### src/rtl/dmem_port_arbiter.sv
// Purpose : shares the single data block-RAM port between the CPU load/store path (requester 0)
//           and the graphics/DMA bypass path (requester 1).
// Latency : command on the RAM port 1 cycle after the request is sampled; read data and rvalidN 2 cycles after.
// Backpr. : requests are held until ackN; stall blocks new issue while read returns keep draining.
//
// Ports:
//   clk, rst          - system clock; synchronous active-low reset (0 = reset)
//   stall             - global stall, blocks new command issue
//   reqN/addrN/weN/dinN - requester N command (weN == 0 means read), held until ackN
//   ackN              - one-cycle pulse, requester N command accepted
//   rvalidN           - read data for requester N is on rdata this cycle
//   rdata             - shared read data, mem_dout passed straight through
//   mem_addr/mem_we/mem_re/mem_din - registered RAM command
//   mem_dout          - RAM read data, valid one cycle after the command is on the port

module dmem_port_arbiter #(
   parameter int ADDR_W   = 32,
   parameter int MAX_WAIT = 8     // 1..255: losing cycles before requester 1 is force-granted
) (
   input  logic              clk,
   input  logic              rst,
   input  logic              stall,

   input  logic              req0,
   input  logic [ADDR_W-1:0] addr0,
   input  logic [3:0]        we0,
   input  logic [31:0]       din0,
   output logic              ack0,
   output logic              rvalid0,

   input  logic              req1,
   input  logic [ADDR_W-1:0] addr1,
   input  logic [3:0]        we1,
   input  logic [31:0]       din1,
   output logic              ack1,
   output logic              rvalid1,

   output logic [31:0]       rdata,

   output logic [ADDR_W-1:0] mem_addr,
   output logic [3:0]        mem_we,
   output logic              mem_re,
   output logic [31:0]       mem_din,
   input  logic [31:0]       mem_dout
);

   localparam logic [7:0] WAIT_LIMIT = 8'(MAX_WAIT);
   localparam logic [7:0] WAIT_SAT   = 8'hFF;

   // One record per issued command slot: was it a read, and who asked for it.
   typedef struct packed {
      logic vld;
      logic id;
   } tag_t;

   // ------------------------------------------------------------------
   // State
   // ------------------------------------------------------------------
   logic [ADDR_W-1:0] mem_addr_q, mem_addr_d;
   logic [3:0]        mem_we_q,   mem_we_d;
   logic              mem_re_q,   mem_re_d;
   logic [31:0]       mem_din_q,  mem_din_d;
   logic              ack0_q,     ack0_d;
   logic              ack1_q,     ack1_d;
   logic [7:0]        wait_cnt_q, wait_cnt_d;
   tag_t              tag_s1_q,   tag_s1_d;   // read command currently on the RAM port
   tag_t              tag_s2_q,   tag_s2_d;   // read whose data is on mem_dout this cycle

   // ------------------------------------------------------------------
   // Arbitration
   // ------------------------------------------------------------------
   logic elig0;
   logic elig1;
   logic aged;
   logic grant0;
   logic grant1;
   logic grant_rd;

   always_comb begin
      // A requester acked this cycle still shows its old request; masking it
      // stops the same command from being issued twice.
      elig0 = req0 & ~ack0_q;
      elig1 = req1 & ~ack1_q;
      aged  = (wait_cnt_q >= WAIT_LIMIT);

      // Requester 1 wins when it has waited long enough, or when 0 is not competing.
      grant1 = ~stall & elig1 & (aged | ~elig0);
      grant0 = ~stall & elig0 & ~grant1;

      grant_rd = (grant0 & (we0 == 4'b0000)) | (grant1 & (we1 == 4'b0000));
   end

   // ------------------------------------------------------------------
   // Command issue
   // ------------------------------------------------------------------
   always_comb begin
      // Address and write data hold when idle so the RAM inputs only toggle on real commands.
      mem_addr_d = mem_addr_q;
      mem_din_d  = mem_din_q;
      mem_we_d   = 4'b0000;
      mem_re_d   = 1'b0;

      if (grant1) begin
         mem_addr_d = addr1;
         mem_din_d  = din1;
         mem_we_d   = we1;
         mem_re_d   = (we1 == 4'b0000);
      end else if (grant0) begin
         mem_addr_d = addr0;
         mem_din_d  = din0;
         mem_we_d   = we0;
         mem_re_d   = (we0 == 4'b0000);
      end

      ack0_d = grant0;
      ack1_d = grant1;
   end

   // ------------------------------------------------------------------
   // Read-return tag pipeline
   // ------------------------------------------------------------------
   always_comb begin
      // Keeps shifting during stall so reads already issued still return.
      tag_s1_d.vld = grant_rd;
      tag_s1_d.id  = grant1;
      tag_s2_d     = tag_s1_q;
   end

   // ------------------------------------------------------------------
   // Aging counter for requester 1
   // ------------------------------------------------------------------
   always_comb begin
      wait_cnt_d = wait_cnt_q;
      if (!stall) begin
         if (grant1 || !req1) begin
            wait_cnt_d = 8'd0;
         end else if (elig1 && grant0 && (wait_cnt_q != WAIT_SAT)) begin
            wait_cnt_d = wait_cnt_q + 8'd1;
         end
      end
   end

   // ------------------------------------------------------------------
   // Registers
   // ------------------------------------------------------------------
   always_ff @(posedge clk) begin
      if (!rst) begin
         mem_addr_q <= '0;
         mem_we_q   <= 4'b0000;
         mem_re_q   <= 1'b0;
         mem_din_q  <= 32'd0;
         ack0_q     <= 1'b0;
         ack1_q     <= 1'b0;
         wait_cnt_q <= 8'd0;
         tag_s1_q   <= '0;
         tag_s2_q   <= '0;
      end else begin
         mem_addr_q <= mem_addr_d;
         mem_we_q   <= mem_we_d;
         mem_re_q   <= mem_re_d;
         mem_din_q  <= mem_din_d;
         ack0_q     <= ack0_d;
         ack1_q     <= ack1_d;
         wait_cnt_q <= wait_cnt_d;
         tag_s1_q   <= tag_s1_d;
         tag_s2_q   <= tag_s2_d;
      end
   end

   // ------------------------------------------------------------------
   // Outputs
   // ------------------------------------------------------------------
   assign mem_addr = mem_addr_q;
   assign mem_we   = mem_we_q;
   assign mem_re   = mem_re_q;
   assign mem_din  = mem_din_q;
   assign ack0     = ack0_q;
   assign ack1     = ack1_q;

   assign rvalid0  = tag_s2_q.vld & ~tag_s2_q.id;
   assign rvalid1  = tag_s2_q.vld &  tag_s2_q.id;
   assign rdata    = mem_dout;

endmodule

### config.mk
export PLATFORM = ihp-sg13g2
export DESIGN_NAME = dmem_port_arbiter
export DESIGN_NICKNAME = d
export VERILOG_FILES = /design/src/rtl/dmem_port_arbiter.sv
export SDC_FILE = /design/constraint.sdc
export NUM_CORES = 1
export LEC_CHECK = 0
export ABC_AREA = 1
export BUFFER_PORTS_ARGS = -buffer_cell sg13g2_buf_2
export CELL_PAD_IN_SITES_DETAIL_PLACEMENT = 1
export CELL_PAD_IN_SITES_GLOBAL_PLACEMENT = 1
export CORE_AREA = 20 20 195 155
export DETAILED_ROUTE_END_ITERATION = 10
export DIE_AREA = 0 0 215 175
export GPL_TIMING_DRIVEN = 1
export MAX_ROUTING_LAYER = Metal4
export PLACE_DENSITY_LB_ADDON = 0.1
export SKIP_LAST_GASP = 1
export SLEW_MARGIN = 20
export SYNTH_ARGS = -nofsm -noshare
export SYNTH_HDL_FRONTEND = slang
export SYNTH_SLANG_ARGS = --single-unit
### constraint.sdc
create_clock -name clk -period 3.1 [get_ports clk]
set_input_delay 0 -clock clk [delete_from_list [all_inputs] [get_ports clk]]
set_output_delay 0 -clock clk [all_outputs]
set_load 0.005 [all_outputs]
Word level (Yosys, flattened, before mapping) --
Index checks and enable logic that the tools add are counted.
Word-level totals: output and inout bits 105, input port bits 173, logic and storage cells 50, bits in registers 82
Cells by class: mux-type cells 10, equality and inequality tests 1, bitwise gates (word level) 18, add/subtract/negate cells 1, reduce and logical (&&, ||, !) cells 9, order comparisons 1
Operator list (number):
- $mux 32 | 4
- $mux 8 | 2
- $and 1x1->1 | 10
- $add 8x1->8 const B | 1
- $ge 8x4->1 const B | 1
- $logic_not 4->1 | 2
- $mux 4 | 2
- $ne 8x8->1 const B | 1
- $not 1->1 | 6
- $reduce_bool 2->1 | 2
- $logic_and 1x1->1 | 2
- $mux 1 | 2
- $or 1x1->1 | 2
- $reduce_and 2->1 | 1
- $logic_not 1->1 | 1
- $logic_or 1x1->1 | 1

Logic depth before layout (Yosys ltp) --
Gate-level depths: netlist of the first run.
depth in word-level cells 11, mapped depth 12, gate-level depth less buffers 11

Worst setup path after synthesis of the first run --
Ideal clock, no wire load.
path kind flip-flop to flip-flop, start point register ack0_q, in the netlist ack0, end point register mem_addr_q[0], in the netlist mem_addr[0], setup time 0.127 ns, clock period less this slack 1.002 ns, path buffers 3, data arrival time 0.875 ns, slack 2.098 ns, stages on the path, launching flop included 11, required time 2.973 ns, cells stage by stage dfrbpq_1 inv_2 nand2_2 nor2_2 nand2_2 nand3_1 buf_8 buf_16 buf_4 nand3_1 a21oi_2
Between the ends: longest elaborated chain between the ends 8, elaborated cells on any way between the ends 10, those cells by class mux (1); bitwise (8); reduce/logical (1)
RTL lines:
- start, declared | line 63 | logic ack0_q, ack0_d;
- start signal, assigned | line 162 | ack0_q <= ack0_d;
- $not 1->1 * | line 82 | elig0 = req0 & ~ack0_q;
- $and 1x1->1 * | line 82
- $not 1->1 | line 87 | grant1 = ~stall & elig1 & (aged | ~elig0);
- $or 1x1->1 | line 87
- $and 1x1->1 | line 87
- $not 1->1 | line 88 | grant0 = ~stall & elig0 & ~grant1;
- $and 1x1->1 | line 88
- $reduce_bool 2->1 (no line)
- end signal, assigned | line 158 | mem_addr_q <= mem_addr_d;
- end, declared | line 59 | logic [ADDR_W-1:0] mem_addr_q, mem_addr_d;
Every way passes the cells marked *; elsewhere a longest branch is shown, timed or not. A chain may end at the register's enable or synchronous reset.

Worst setup path after layout of the first run --
start point register ack0_q, in the netlist ack0, end point register mem_din_q[17], in the netlist mem_din[17]
Between the ends: longest elaborated chain between the ends 8, elaborated cells on any way between the ends 10, those cells by class mux (1); bitwise (8); reduce/logical (1)
RTL lines:
- $not 1->1 * | line 82
- $and 1x1->1 * | line 82
- $not 1->1 | line 87
- $or 1x1->1 | line 87
- $and 1x1->1 | line 87
- $not 1->1 | line 88
- $and 1x1->1 | line 88
- $reduce_bool 2->1 (no line)
- end signal, assigned | line 161 | mem_din_q <= mem_din_d;
- end, declared | line 62 | logic [31:0] mem_din_q, mem_din_d;
Marks and branches as above.

==> reports/qor.yml, run 1 <==
status:
  run_status: "complete, but fails checks"
  failed_checks: "fanout limit"
place:
  numPortBuffers: 213
  preCtsSetupSlack_ns: 1.34
  dpl.cell_count: 840
  hpwlAfterDp_um: 20600
  weighted_congestion_at_the_end_of_routability_driven_global_placement: 0.725
route:
  drt_drc_violations_left: 0
  wire_per_inst_um: 27.7
  totalWireLength_um: 28000
  metal3WireLength_um: 11500
  via_count: 5229
  metal4RoutedLength_um: 548
  detail-route-antenna-nets: 0
  drt_iter0_markers: 209
  top_layer_used: "Metal4"
  route.layer.metal2.wl_um: 15900
  drt-vias-per-instance: 5.16
  drt_first_pass_iters: 4
synth:
  synth_seq_cells: 81
  yosys_warn_count: 1
  synth.lib_cells_used.distinct: 27
  synth_instances: 563
  synthesis.area_um2: 8590
  seq_area_frac_synth_pct: 46.2
  synth.avg_cell_area_um2: 15.3
  synth-main-ff-cell: "sg13g2_dfrbpq_1"
pwr:
  power.leakage_nw: 599
  p_total_mw: 3.07
  power.density_cell_area_nw_per_um2: 224
  vdd_ir_drop_max_v: 0.00774
setup_path:
  timing_worst_setup_path_type: "reg2reg"
  crit_top_cell: "sg13g2_buf_1"
  r2r-start: "ack0"
  critical_path.max_fanout: 8
  cp_data_required_time_ns: 3.26
  timing.rr.end: "mem_din[17]"
  cp.arrival_ns: 2.36
  crit_slowest_cell: "sg13g2_dlygate4sd3_1"
  critical_path.cell_chain: "inv_2 -> nand2_2 -> nor2_2 -> nand2_2 -> nand3_1 -> buf_1 -> buf_1 -> buf_1 -> buf_1 -> nand3_1 -> and2_1 -> dlygate4sd3_1 -> a21oi_1"
  worstPathBufferInverterCount: 6
  timing.critical_path.to_type: "flop"
  crit_family: "buffers and inverters"
  reg2reg_slack_ns: 0.89
  biggest_cell_delay_along_the_critical_path_ns: 0.37
  r2r_cells: 13
  worst_setup_path_start_kind: "flop"
die:
  die-width_um: 215
  design.die.area_um2: 37600
  initial_core_util_pct: 37.2
  taps: 0
  num_rows: 35
  core_region_area_um2: 23100
  boundaryPins: 278
  die_height_um: 175
clocking:
  cts_tree: "done"
  insertion_delay_to_the_later_sink_of_the_worst_skew_pair_ns: 0.30
  post_cts_resize_count: 0
  ctsHoldBuffers: 141
  cts_root_buffer: "sg13g2_buf_8"
  clockBufferDepth: 2
  h-tree-depth: 4
  num_cts_buffers: 17
  cts_post_setup_buffers_inserted: 0
  clk_pin_slew_ns: 0.03
  clock-sinks: 81
global_route:
  first_global_vias: 5802
  grtUsageTotal_pct: 13.7
  grt_remaining_overflow: 0
  wire_length_of_the_first_global_routing_pass_um: 42800
  grt_start_max_net_pins: 17
  antenna_violations_before_repair: 0
final_layout:
  finalNonFillerCells: 1013
  multiInputGateArea_um2: 3560
  antenna_diode_instance_count: 0
  final_nets: 1173
  layout.area.seq_um2: 3970
  drive_gt1_share_pct: 27.8
  fillers: 1576
  syn_to_final_growth_pct: 60.0
flow_run:
  max_cap_viol_count: 0
timing:
  grt_setup_unrepaired: "false"
  setup_total_negative_slack_ns: 0
  worst_pin_slew_ns: 0.253
  fin_crit_sh_pct: 71.2
  report.final.setup_viol: 0
  worst_clock_skew_ns: 0.0125
  postLayoutSetupSlackWorst_ns: 0.894
  achievable-frequency_mhz: 453
  relSlewSlack_pct: 89.9
  max_fanout_violation_count: 1
  finalCriticalPeriod_ns: 2.21
  timing.final.hold_violations: 0
  slew_violations: 0
min_path:
  worst_hold_path.endpoint: "rdata[16]"
  worst_hold_path_type: "in2out"
  worst_hold_startpoint: "mem_dout[16]"
  hold_depth: 0
## registers in the layout, summed over array words and instances, names as in the netlist
| register | flops |
|---|---|
| mem_re | 1 |
| mem_addr | 32 |
| mem_we | 4 |
| tag_s2_q | 2 |
| wait_cnt_q | 8 |
| mem_din | 32 |
| tag_s1_q | 1 |
| ack0 | 1 |
## placed cells by master (no fill, tap or decap)
cell / n
sg13g2_a21oi_1: 36
sg13g2_a21oi_2: 32
sg13g2_and2_1: 64
sg13g2_and3_1: 2
sg13g2_buf_1: 59
sg13g2_buf_16: 16
sg13g2_buf_2: 213
sg13g2_buf_8: 1
sg13g2_dfrbpq_1: 81
sg13g2_dlygate4sd3_1: 141
sg13g2_inv_1: 28
sg13g2_inv_2: 7
sg13g2_inv_8: 1
sg13g2_nand2_1: 86
sg13g2_nand2_2: 4
sg13g2_nand3_1: 129
sg13g2_nand3b_1: 1
sg13g2_nand4_1: 1
sg13g2_nor2_1: 9
sg13g2_nor2_2: 5
sg13g2_nor2b_1: 2
sg13g2_nor3_1: 2
sg13g2_nor3_2: 3
sg13g2_nor4_1: 1
sg13g2_o21ai_1: 6
sg13g2_tiehi: 81
sg13g2_xnor2_1: 2
## worst register-to-register path, stage delays in order, from the launching register on
cell,delay (ns)
sg13g2_dfrbpq_1,0.20
sg13g2_inv_2,0.04
sg13g2_nand2_2,0.07
sg13g2_nor2_2,0.09
sg13g2_nand2_2,0.06
sg13g2_nand3_1,0.12
sg13g2_buf_1,0.19
sg13g2_buf_1,0.23
sg13g2_buf_1,0.19
sg13g2_buf_1,0.19
sg13g2_nand3_1,0.12
sg13g2_and2_1,0.09
sg13g2_dlygate4sd3_1,0.37
sg13g2_a21oi_1,0.09
## routing by layer
layer / track usage [%] / up-vias
Metal1: - / 2713
Metal5: - / -
Metal4: 0.327 / 0
Metal2: 26.3 / 2437
Metal3: 14.3 / 79
## worst max path at each step
| stage | startpoint | endpoint | cells past startpoint |
|---|---|---|---|
| 2_1_floorplan | ack0 | mem_addr[0] | 10 |
| 3_3_place_gp | ack0 | mem_addr[3] | 12 |
| 3_5_place_dp | ack0 | mem_addr[3] | 12 |
| 4_1_cts | ack0 | mem_addr[3] | 13 |
| 5_1_grt | ack0 | mem_addr[3] | 13 |
| 6_report | ack0 | mem_din[17] | 13 |
## synthesized netlist by cell type (3+ instances only)
master             n  share of area [%]
sg13g2_inv_1      13               0.82
sg13g2_nand2_2     4               0.51
sg13g2_and2_1     64                6.8
sg13g2_nand2_1    86                7.3
sg13g2_buf_2       7               0.74
sg13g2_buf_4      11                1.9
sg13g2_nor2_2      5               0.63
sg13g2_nor2_1      9               0.76
sg13g2_buf_8       8                2.2
sg13g2_nor3_2      3               0.57
sg13g2_a21oi_2    32                5.4
sg13g2_buf_16      4                2.1
sg13g2_a21oi_1    36                3.8
sg13g2_inv_2       7               0.59
sg13g2_o21ai_1     6               0.63
sg13g2_buf_1      45                3.8
sg13g2_dfrbpq_1   81                 46
sg13g2_nand3_1   129                 14
## stage by stage
step,hold WS (ns),utilization (%),cell area [um^2]
after global routing,0.0000421,59.5,13700
after detailed placement,0.0000202,45.9,10600
final,0.00000426,59.5,13700
after global placement,0.0000202,45.9,10600
after floorplan,0.0535,-,9170
after CTS,0.0000202,59.5,13700
## cell type report
type                    instances  share of cell area [%]
tie cells                      81                    4.28
multi-input cells             385                    25.9
clock inverters                15                   0.594
flip-flops and latches         81                    28.9
clock buffers                  17                    5.45
repair buffers                413                    33.9
inverters                      21                    1.02
## report_power, final
part	internal [mW]	switching, mW
combinational	0.238	0.171
sequential	1.49	0.0212
clock	0.786	0.369
## kinds of logic after synthesis
logic type	after synthesis	synth area share, %
AOI/OAI and AO/OA	74	9.84
xor gates and xnor gates	2	0.338
buffers and inverters	96	12.3
DFF	81	46.2
other	1	0.0845
and+or+nand+nor	309	31.2
No activity file was read; power rests on OpenSTA's default activity.
==> run 2: changes to the inputs <==
--- a/config.mk
+++ b/config.mk
@@ -5,13 +5,13 @@
 export SDC_FILE = /design/constraint.sdc
 export NUM_CORES = 1
 export LEC_CHECK = 0
-export ABC_AREA = 1
+export ABC_AREA = 0
 export BUFFER_PORTS_ARGS = -buffer_cell sg13g2_buf_2
 export CELL_PAD_IN_SITES_DETAIL_PLACEMENT = 1
 export CELL_PAD_IN_SITES_GLOBAL_PLACEMENT = 1
-export CORE_AREA = 20 20 195 155
+export CORE_AREA = 20 20 213 168
 export DETAILED_ROUTE_END_ITERATION = 10
-export DIE_AREA = 0 0 215 175
+export DIE_AREA = 0 0 233 188
 export GPL_TIMING_DRIVEN = 1
 export MAX_ROUTING_LAYER = Metal4
 export PLACE_DENSITY_LB_ADDON = 0.1
==> constraint.sdc (replaced) <==
create_clock -name clk -period 1.85 [get_ports clk]
set_input_delay 0 -clock clk [delete_from_list [all_inputs] [get_ports clk]]
set_output_delay 0 -clock clk [all_outputs]
set_load 0.005 [all_outputs]
==> reports/qor.yml, run 2 <==
setup_path:
  critical_path.startpoint: "wait_cnt_q[4]"  # was ack0
  r2r-start: "wait_cnt_q[4]"  # was ack0
  critical_path.max_fanout: 8  # unchanged
  cp.arrival_ns: 1.90  # was 2.36 ns
  worstPathBufferInverterCount: 3  # was 6
  setup.worst_path.end: "mem_addr[3]"  # was mem_din[17]
  critical_path.cell_chain: "nor4_2 -> and3_2 -> buf_2 -> buf_1 -> nor3_1 -> nor3_1 -> dlygate4sd3_1"  # was inv_2 -> nand2_2 -> nor2_2 -> nand2_2 -> nand3_1 -> buf_1 -> buf_1 -> buf_1 -> buf_1 -> nand3_1 -> and2_1 -> dlygate4sd3_1 -> a21oi_1
  timing_worst_setup_path_type: "reg2reg"  # unchanged
  r2r_cells: 7  # was 13
  biggest_cell_delay_along_the_critical_path_ns: 0.40  # was 0.37 ns
  cp_data_required_time_ns: 2.03  # was 3.26 ns
  crit_slowest_cell: "sg13g2_dlygate4sd3_1"  # unchanged
  crit_top_cell: "sg13g2_nor3_1"  # was sg13g2_buf_1
  timing.rr.end: "mem_addr[3]"  # was mem_din[17]
  timing.critical_path.to_type: "flop"  # unchanged
  worst_setup_path_start_kind: "flop"  # unchanged
  crit_family: "buffers and inverters"  # unchanged
  reg2reg_slack_ns: 0.13  # was 0.89 ns
  worst-path-stages: 7  # was 13
global_route:
  antenna_violations_before_repair: 0  # unchanged
  grt_start_max_net_pins: 17  # unchanged
  grtUsageTotal_pct: 12.6  # was 13.7%
  wire_length_of_the_first_global_routing_pass_um: 45700  # was 42,800 um
  grt_remaining_overflow: 0  # unchanged
  first_global_vias: 6338  # was 5,802
final_layout:
  highest_count_cells_in_the_layout_ignoring_fill_and_taps: "sg13g2_buf_2 (225), sg13g2_dlygate4sd3_1 (139), sg13g2_nor3_1 (116)"  # was sg13g2_buf_2 (213), sg13g2_dlygate4sd3_1 (141), sg13g2_nand3_1 (129)
  antenna_diode_instance_count: 0  # unchanged
  layout.core_utilization_pct: 51.0  # was 59.5%
  final_nets: 1191  # was 1,173
  drive_gt1_share_pct: 25.8  # was 27.8%
  most_frequent_standard_cell_in_the_layout_excluding_fill_and_tap_cells: "sg13g2_buf_2"  # unchanged
  syn_to_final_growth_pct: 59.7  # was 60.0%
synth:
  synth_top_area_share_pct: 45.0  # was 46.2%
  synthesis.area_um2: 8830  # was 8590 um^2
  seq_area_frac_synth_pct: 45.0  # was 46.2%
  ys_top_cells_by_area: "sg13g2_dfrbpq_1 (45%), sg13g2_nor3_1 (12%), sg13g2_a221oi_1 (11%)"  # was sg13g2_dfrbpq_1 (46%), sg13g2_nand3_1 (14%), sg13g2_nand2_1 (7.3%)
  yosys_warn_count: 1  # unchanged
  yosys.area.top_type: "sg13g2_dfrbpq_1"  # unchanged
  synth-main-ff-cell: "sg13g2_dfrbpq_1"  # unchanged
  synth.avg_cell_area_um2: 15.6  # was 15.3 um^2
  most_frequent_cell_after_synthesis: "sg13g2_nor3_1"  # was sg13g2_nand3_1
  synth.cells.most_frequent: "sg13g2_nor3_1 (116), sg13g2_dfrbpq_1 (81), sg13g2_inv_1 (74), sg13g2_a21oi_1 (69), sg13g2_a221oi_1 (64)"  # was sg13g2_nand3_1 (129), sg13g2_nand2_1 (86), sg13g2_dfrbpq_1 (81), sg13g2_and2_1 (64), sg13g2_buf_1 (45)
  synth.lib_cells_used.distinct: 28  # was 27
  synth_seq_cells: 81  # unchanged
  synth_instances: 566  # was 563
place:
  weighted_congestion_at_the_end_of_routability_driven_global_placement: 0.716  # was 0.725
  hpwlAfterDp_um: 23400  # was 20,600 um
  numPortBuffers: 213  # unchanged
timing:
  setup_total_negative_slack_ns: 0  # unchanged
  max_fanout_violation_count: 1  # unchanged
  grt_setup_unrepaired: "false"  # unchanged
  report.final.setup_viol: 0  # unchanged
  finalCriticalPeriod_ns: 1.72  # was 2.21 ns
  achievable-frequency_mhz: 582  # was 453 MHz
  worst_pin_slew_ns: 0.326  # was 0.253 ns
  fin_crit_sh_pct: 92.9  # was 71.2%
  relSlewSlack_pct: 87.0  # was 89.9%
  timing.final.hold_violations: 0  # unchanged
  slew_violations: 0  # unchanged
  worst_clock_skew_ns: 0.00393  # was 0.0125 ns
route:
  wire_per_inst_um: 29.3  # was 27.7 um
  metal4RoutedLength_um: 430  # was 548 um
  drt_first_pass_iters: 4  # unchanged
  totalWireLength_um: 30200  # was 28,000 um
  drt-vias-per-instance: 5.42  # was 5.16
  drt_drc_violations_left: 0  # unchanged
  drt_iter0_markers: 264  # was 209
  route.layer.metal2.wl_um: 16100  # was 15,900 um
  detail-route-antenna-nets: 0  # unchanged
  metal3WireLength_um: 13600  # was 11,500 um
  via_count: 5592  # was 5,229
status:
  run_status: "complete, but fails checks"  # unchanged
  failed_checks: "fanout limit"  # unchanged
clocking:
  clockBufferDepth: 2  # unchanged
  insertion_delay_to_the_later_sink_of_the_worst_skew_pair_ns: 0.30  # about the same
  cts_tree: "done"  # unchanged
  num_cts_buffers: 17  # unchanged
  h-tree-depth: 4  # unchanged
  clock-sinks: 81  # unchanged
  cts_post_setup_buffers_inserted: 0  # unchanged
  clk_pin_slew_ns: 0.03  # about the same
  cts_root_buffer: "sg13g2_buf_8"  # unchanged
die:
  core_region_area_um2: 27600  # was 23,100 um^2
  boundaryPins: 278  # unchanged
  die-width_um: 233  # was 215 um
  num_rows: 38  # was 35
  design.die.area_um2: 43800  # was 37,600 um^2
  taps: 0  # unchanged
  die_height_um: 188  # was 175 um
  initial_core_util_pct: 31.9  # was 37.2%
pwr:
  vdd_ir_drop_max_v: 0.00871  # was 0.00774 V
  power.density_cell_area_nw_per_um2: 376  # was 224 nW/um^2
  power.leakage_nw: 860  # was 599 nW
flow_run:
  max_cap_viol_count: 0  # unchanged
min_path:
  hold_depth: 0  # unchanged
  worst_hold_path_type: "in2out"  # unchanged
## run 2: cell types whose count changed after synthesis, sizes merged, moves of 3 or more
cell,before,now
nand3,129,3
nor3,5,131
nand2,90,3
a221oi,0,64
and2,64,5
inv,21,75
buf,75,96
nand4,1,8
nor2,14,10
a21o,0,3
nand2b,0,3
## run 2: worst min path at each step
stage	startpoint	endpoint	slack [ns]
after floorplan	mem_dout[0]	rdata[0]	0.05
after global placement	mem_dout[14]	rdata[14]	0.00002
after detailed placement	mem_dout[14]	rdata[14]	0.00002
after CTS	mem_dout[14]	rdata[14]	0.00002
after global routing	mem_dout[14]	rdata[14]	0.00004
final	mem_dout[12]	rdata[12]	0.000004
## run 2: cell families after synthesis
group	after synthesis	share of synthesized area [%]
buffers and inverters	171	17.3
AND/OR/NAND/NOR	168	18.6
AO/OA/AOI/OAI	144	18.9
flip-flops	81	45.0
XOR/XNOR	1	0.164
other	1	0.0822
## run 2: report_power, final
| group | total [mW] | switching (mW) | internal [mW] |
|---|---|---|---|
| clock | 1.94 | 0.620 | 1.32 |
| combinational | 0.805 | 0.360 | 0.445 |
| sequential | 2.55 | 0.0419 | 2.51 |
## run 2: area by class of cell
type / count / area (um^2)
tie: 81 / 588
inverter: 75 / 410
timing repair buffer: 449 / 4960
sequential: 81 / 3970
clock inverter: 15 / 81.6
clock buffer: 17 / 749
multi-input combinational: 313 / 3340
fill: 1930 / 13600
## run 2: repair_timing
item | in CTS | in global routing
hold endpoints to repair | 71 | 0
setup endpoints to repair | 0 | 49
resized for setup | 0 | 9
hold buffers | 139 | 0
## run 2: per-stage QoR
stage	setup WS, ns	instance area [um^2]	total power, mW	instances	hold slack, ns
floorplan	0.882	9410	2.90	646	0.0535
global placement	0.494	11000	3.14	860	0.0000202
detailed placement	0.439	11000	3.15	860	0.0000202
CTS	0.0606	14100	5.33	1031	0.0000202
global route	0.00208	14100	5.50	1031	0.0000358
finish	0.131	14100	5.29	1031	0.00000420
## run 2: per-layer routing
layer / global-route usage, % / part of all wire (%)
Metal2: 22.2 / 53
Metal3: 14.9 / 45
Metal4: 0.109 / 1.4
Metal5: - / 0
==> run 3: changes to the inputs <==
--- a/config.mk
+++ b/config.mk
@@ -7,12 +7,14 @@
 export LEC_CHECK = 0
 export ABC_AREA = 0
 export BUFFER_PORTS_ARGS = -buffer_cell sg13g2_buf_2
+export CAP_MARGIN = 30
 export CELL_PAD_IN_SITES_DETAIL_PLACEMENT = 1
 export CELL_PAD_IN_SITES_GLOBAL_PLACEMENT = 1
-export CORE_AREA = 20 20 213 168
+export CORE_AREA = 20 20 202 160
 export DETAILED_ROUTE_END_ITERATION = 10
-export DIE_AREA = 0 0 233 188
+export DIE_AREA = 0 0 222 180
 export GPL_TIMING_DRIVEN = 1
+export HOLD_SLACK_MARGIN = 0.15
 export MAX_ROUTING_LAYER = Metal4
 export PLACE_DENSITY_LB_ADDON = 0.1
 export SKIP_LAST_GASP = 1
==> constraint.sdc (replaced) <==
create_clock -name clk -period 1.8 [get_ports clk]
set_input_delay 0 -clock clk [delete_from_list [all_inputs] [get_ports clk]]
set_output_delay 0 -clock clk [all_outputs]
set_load 0.005 [all_outputs]
==> reports/qor.yml, run 3 (synthesis results as in run 2) <==
status:
  run_status: "complete, but fails checks"  # unchanged
  failed_checks: "fanout limit"  # unchanged
timing:
  worst_pin_slew_ns: 0.319  # was 0.326 ns
  finalCriticalPeriod_ns: 1.72
  setup_total_negative_slack_ns: 0  # unchanged
  fin_crit_sh_pct: 95.3
  report.final.setup_viol: 0  # unchanged
  timing.final.hold_violations: 0  # unchanged
  postLayoutSetupSlackWorst_ns: 0.0847  # was 0.131 ns
  grt_setup_unrepaired: "false"  # unchanged
  relSlewSlack_pct: 87.3  # was 87.0%
  max_fanout_violation_count: 1  # unchanged
  achievable-frequency_mhz: 583
  slew_violations: 0  # unchanged
  fin_hold_ws_ns: 0.279  # was 0.00000420 ns
  worst_clock_skew_ns: 0.0100  # was 0.00393 ns
setup_path:
  cp_data_required_time_ns: 1.97  # was 2.03 ns
  timing_worst_setup_path_type: "in2reg"  # was reg2reg
  cp.arrival_ns: 1.89  # was 1.90 ns
  critical_path.max_fanout: 8  # unchanged
  worst_setup_path_start_kind: "input pin"  # was flop
  timing.critical_path.to_type: "flop"  # unchanged
clocking:
  insertion_delay_to_the_later_sink_of_the_worst_skew_pair_ns: 0.30  # about the same
  cts_post_setup_buffers_inserted: 0  # unchanged
  cts_root_buffer: "sg13g2_buf_8"  # unchanged
  clock-sinks: 81  # unchanged
  h-tree-depth: 4  # unchanged
  clk_pin_slew_ns: 0.03  # about the same
  num_cts_buffers: 17  # unchanged
  clockBufferDepth: 2  # unchanged
  cts_tree: "done"  # unchanged
pwr:
  power.leakage_nw: 638  # was 860 nW
  vdd_ir_drop_max_v: 0.00467  # was 0.00871 V
  switching_power_mw: 1.07  # was 1.02 mW
  power.density_cell_area_nw_per_um2: 374  # was 376 nW/um^2
  p_int_mw: 4.43  # was 4.27 mW
  p_comb_share_pct: 16.2  # was 15.2%
  power.share.switching_pct: 19.4  # was 19.3%
  seq_power_share_pct: 47.7  # was 48.2%
  clock_power_share_pct: 36.1  # was 36.6%
global_route:
  grtUsageTotal_pct: 14.9  # was 12.6%
  antenna_violations_before_repair: 0  # unchanged
  first_global_vias: 6417  # was 6,338
  grt_start_max_net_pins: 17  # unchanged
  wire_length_of_the_first_global_routing_pass_um: 49300  # was 45,700 um
  grt_remaining_overflow: 0  # unchanged
route:
  wire_per_inst_um: 31.2  # was 29.3 um
  drt_first_pass_iters: 4  # unchanged
  totalWireLength_um: 33200  # was 30,200 um
  drt_drc_violations_left: 0  # unchanged
  drt_iter0_markers: 295  # was 264
  drt-vias-per-instance: 5.50  # was 5.42
  detail-route-antenna-nets: 0  # unchanged
  via_count: 5844  # was 5,592
die:
  core_region_area_um2: 24700  # was 27,600 um^2
  taps: 0  # unchanged
  num_rows: 36  # was 38
  design.die.area_um2: 40000  # was 43,800 um^2
  die-width_um: 222  # was 233 um
  initial_core_util_pct: 35.8  # was 31.9%
  boundaryPins: 278  # unchanged
  die_height_um: 180  # was 188 um
place:
  hpwlAfterDp_um: 22600  # was 23,400 um
  preCtsSetupSlack_ns: 0.438  # was 0.439 ns
  numPortBuffers: 213  # unchanged
  weighted_congestion_at_the_end_of_routability_driven_global_placement: 0.713  # was 0.716
min_path:
  worst_hold_path_type: "reg2reg"  # was in2out
final_layout:
  syn_to_final_growth_pct: 66.4  # was 59.7%
  highest_count_cells_in_the_layout_ignoring_fill_and_taps: "sg13g2_buf_2 (233), sg13g2_dlygate4sd3_1 (179), sg13g2_nor3_1 (116)"  # was sg13g2_buf_2 (225), sg13g2_dlygate4sd3_1 (139), sg13g2_nor3_1 (116)
  final_nets: 1222  # was 1,191
  multiInputGateArea_um2: 3330  # was 3340 um^2
  most_frequent_standard_cell_in_the_layout_excluding_fill_and_tap_cells: "sg13g2_buf_2"  # unchanged
  layout.area.seq_um2: 3970  # unchanged
  fillers: 1692  # was 1,930
  drive_gt1_share_pct: 25.5  # was 25.8%
  antenna_diode_instance_count: 0  # unchanged
flow_run:
  max_cap_viol_count: 0  # unchanged
-- run 3: changes by cell type in the layout (fill, tap and decap cells not counted), sizes merged --
cell	change
dlygate4sd3	+40
buf	-9
-- run 3: power by group through the flow --
stage	Sequential [mW]	Clock (mW)	Combinational, mW
global route	2.63	2.10	0.970
detailed placement	2.64	0	0.592
global placement	2.64	0	0.579
floorplan	2.63	0	0.352
CTS	2.62	2.03	0.865
finish	2.62	1.98	0.892
-- run 3: final cells by class --
class / instances / area share [%]
repair buffers: 480 / 37.9
multi-input cells: 313 / 22.7
clock inverters: 15 / 0.556
inverters: 75 / 2.79
clock buffers: 17 / 5.10
tie cells: 81 / 4.00
flip-flops and latches: 81 / 27.0
-- run 3: repair_timing --
item / 4_1_cts / 5_1_grt
hold buffers: 177 / 2
endpoints found under the setup margin: 0 / 36
resized for setup: 0 / 13
endpoints found under the hold margin: 111 / 2
-- run 3: critical path: stages --
cell and delay (ns):
sg13g2_dlygate4sd3_1 0.37, sg13g2_buf_2 0.12, sg13g2_inv_2 0.09, sg13g2_buf_1 0.20, sg13g2_buf_1 0.21, sg13g2_buf_1 0.21, sg13g2_a21oi_1 0.10, sg13g2_a221oi_1 0.12
sg13g2_nor3_1 0.07, sg13g2_dlygate4sd3_1 0.40
-- run 3: path summary, 6_finish.rpt --
| check | startpoint | to | slack (ns) | depth (start not counted) |
|---|---|---|---|---|
| min reg2reg | mem_re | tag_s2_q[1] | 0.28 | 1 |
| min | mem_re | tag_s2_q[1] | 0.28 | 1 |
| max | stall | mem_addr[10] | 0.08 | 10 |
| max reg2reg | wait_cnt_q[4] | mem_addr[31] | 0.11 | 7 |
-- run 3: metrics by stage --
step,instances,instance area (um^2),power [mW],utilization (%)
CTS,1060,14600,5.52,59.3
detailed placement,851,10900,3.23,44.2
global route,1062,14700,5.70,59.5
floorplan,646,9410,2.98,-
global placement,851,10900,3.22,44.2
finish,1062,14700,5.50,59.5
-- run 3: per-layer routing --
| metal | global-route usage (%) | wire [um] |
|---|---|---|
| Metal2 | 28.3 | 18400 |
| Metal3 | 16.1 | 13800 |
| Metal4 | 0.140 | 866 |
| Metal5 | - | 0 |
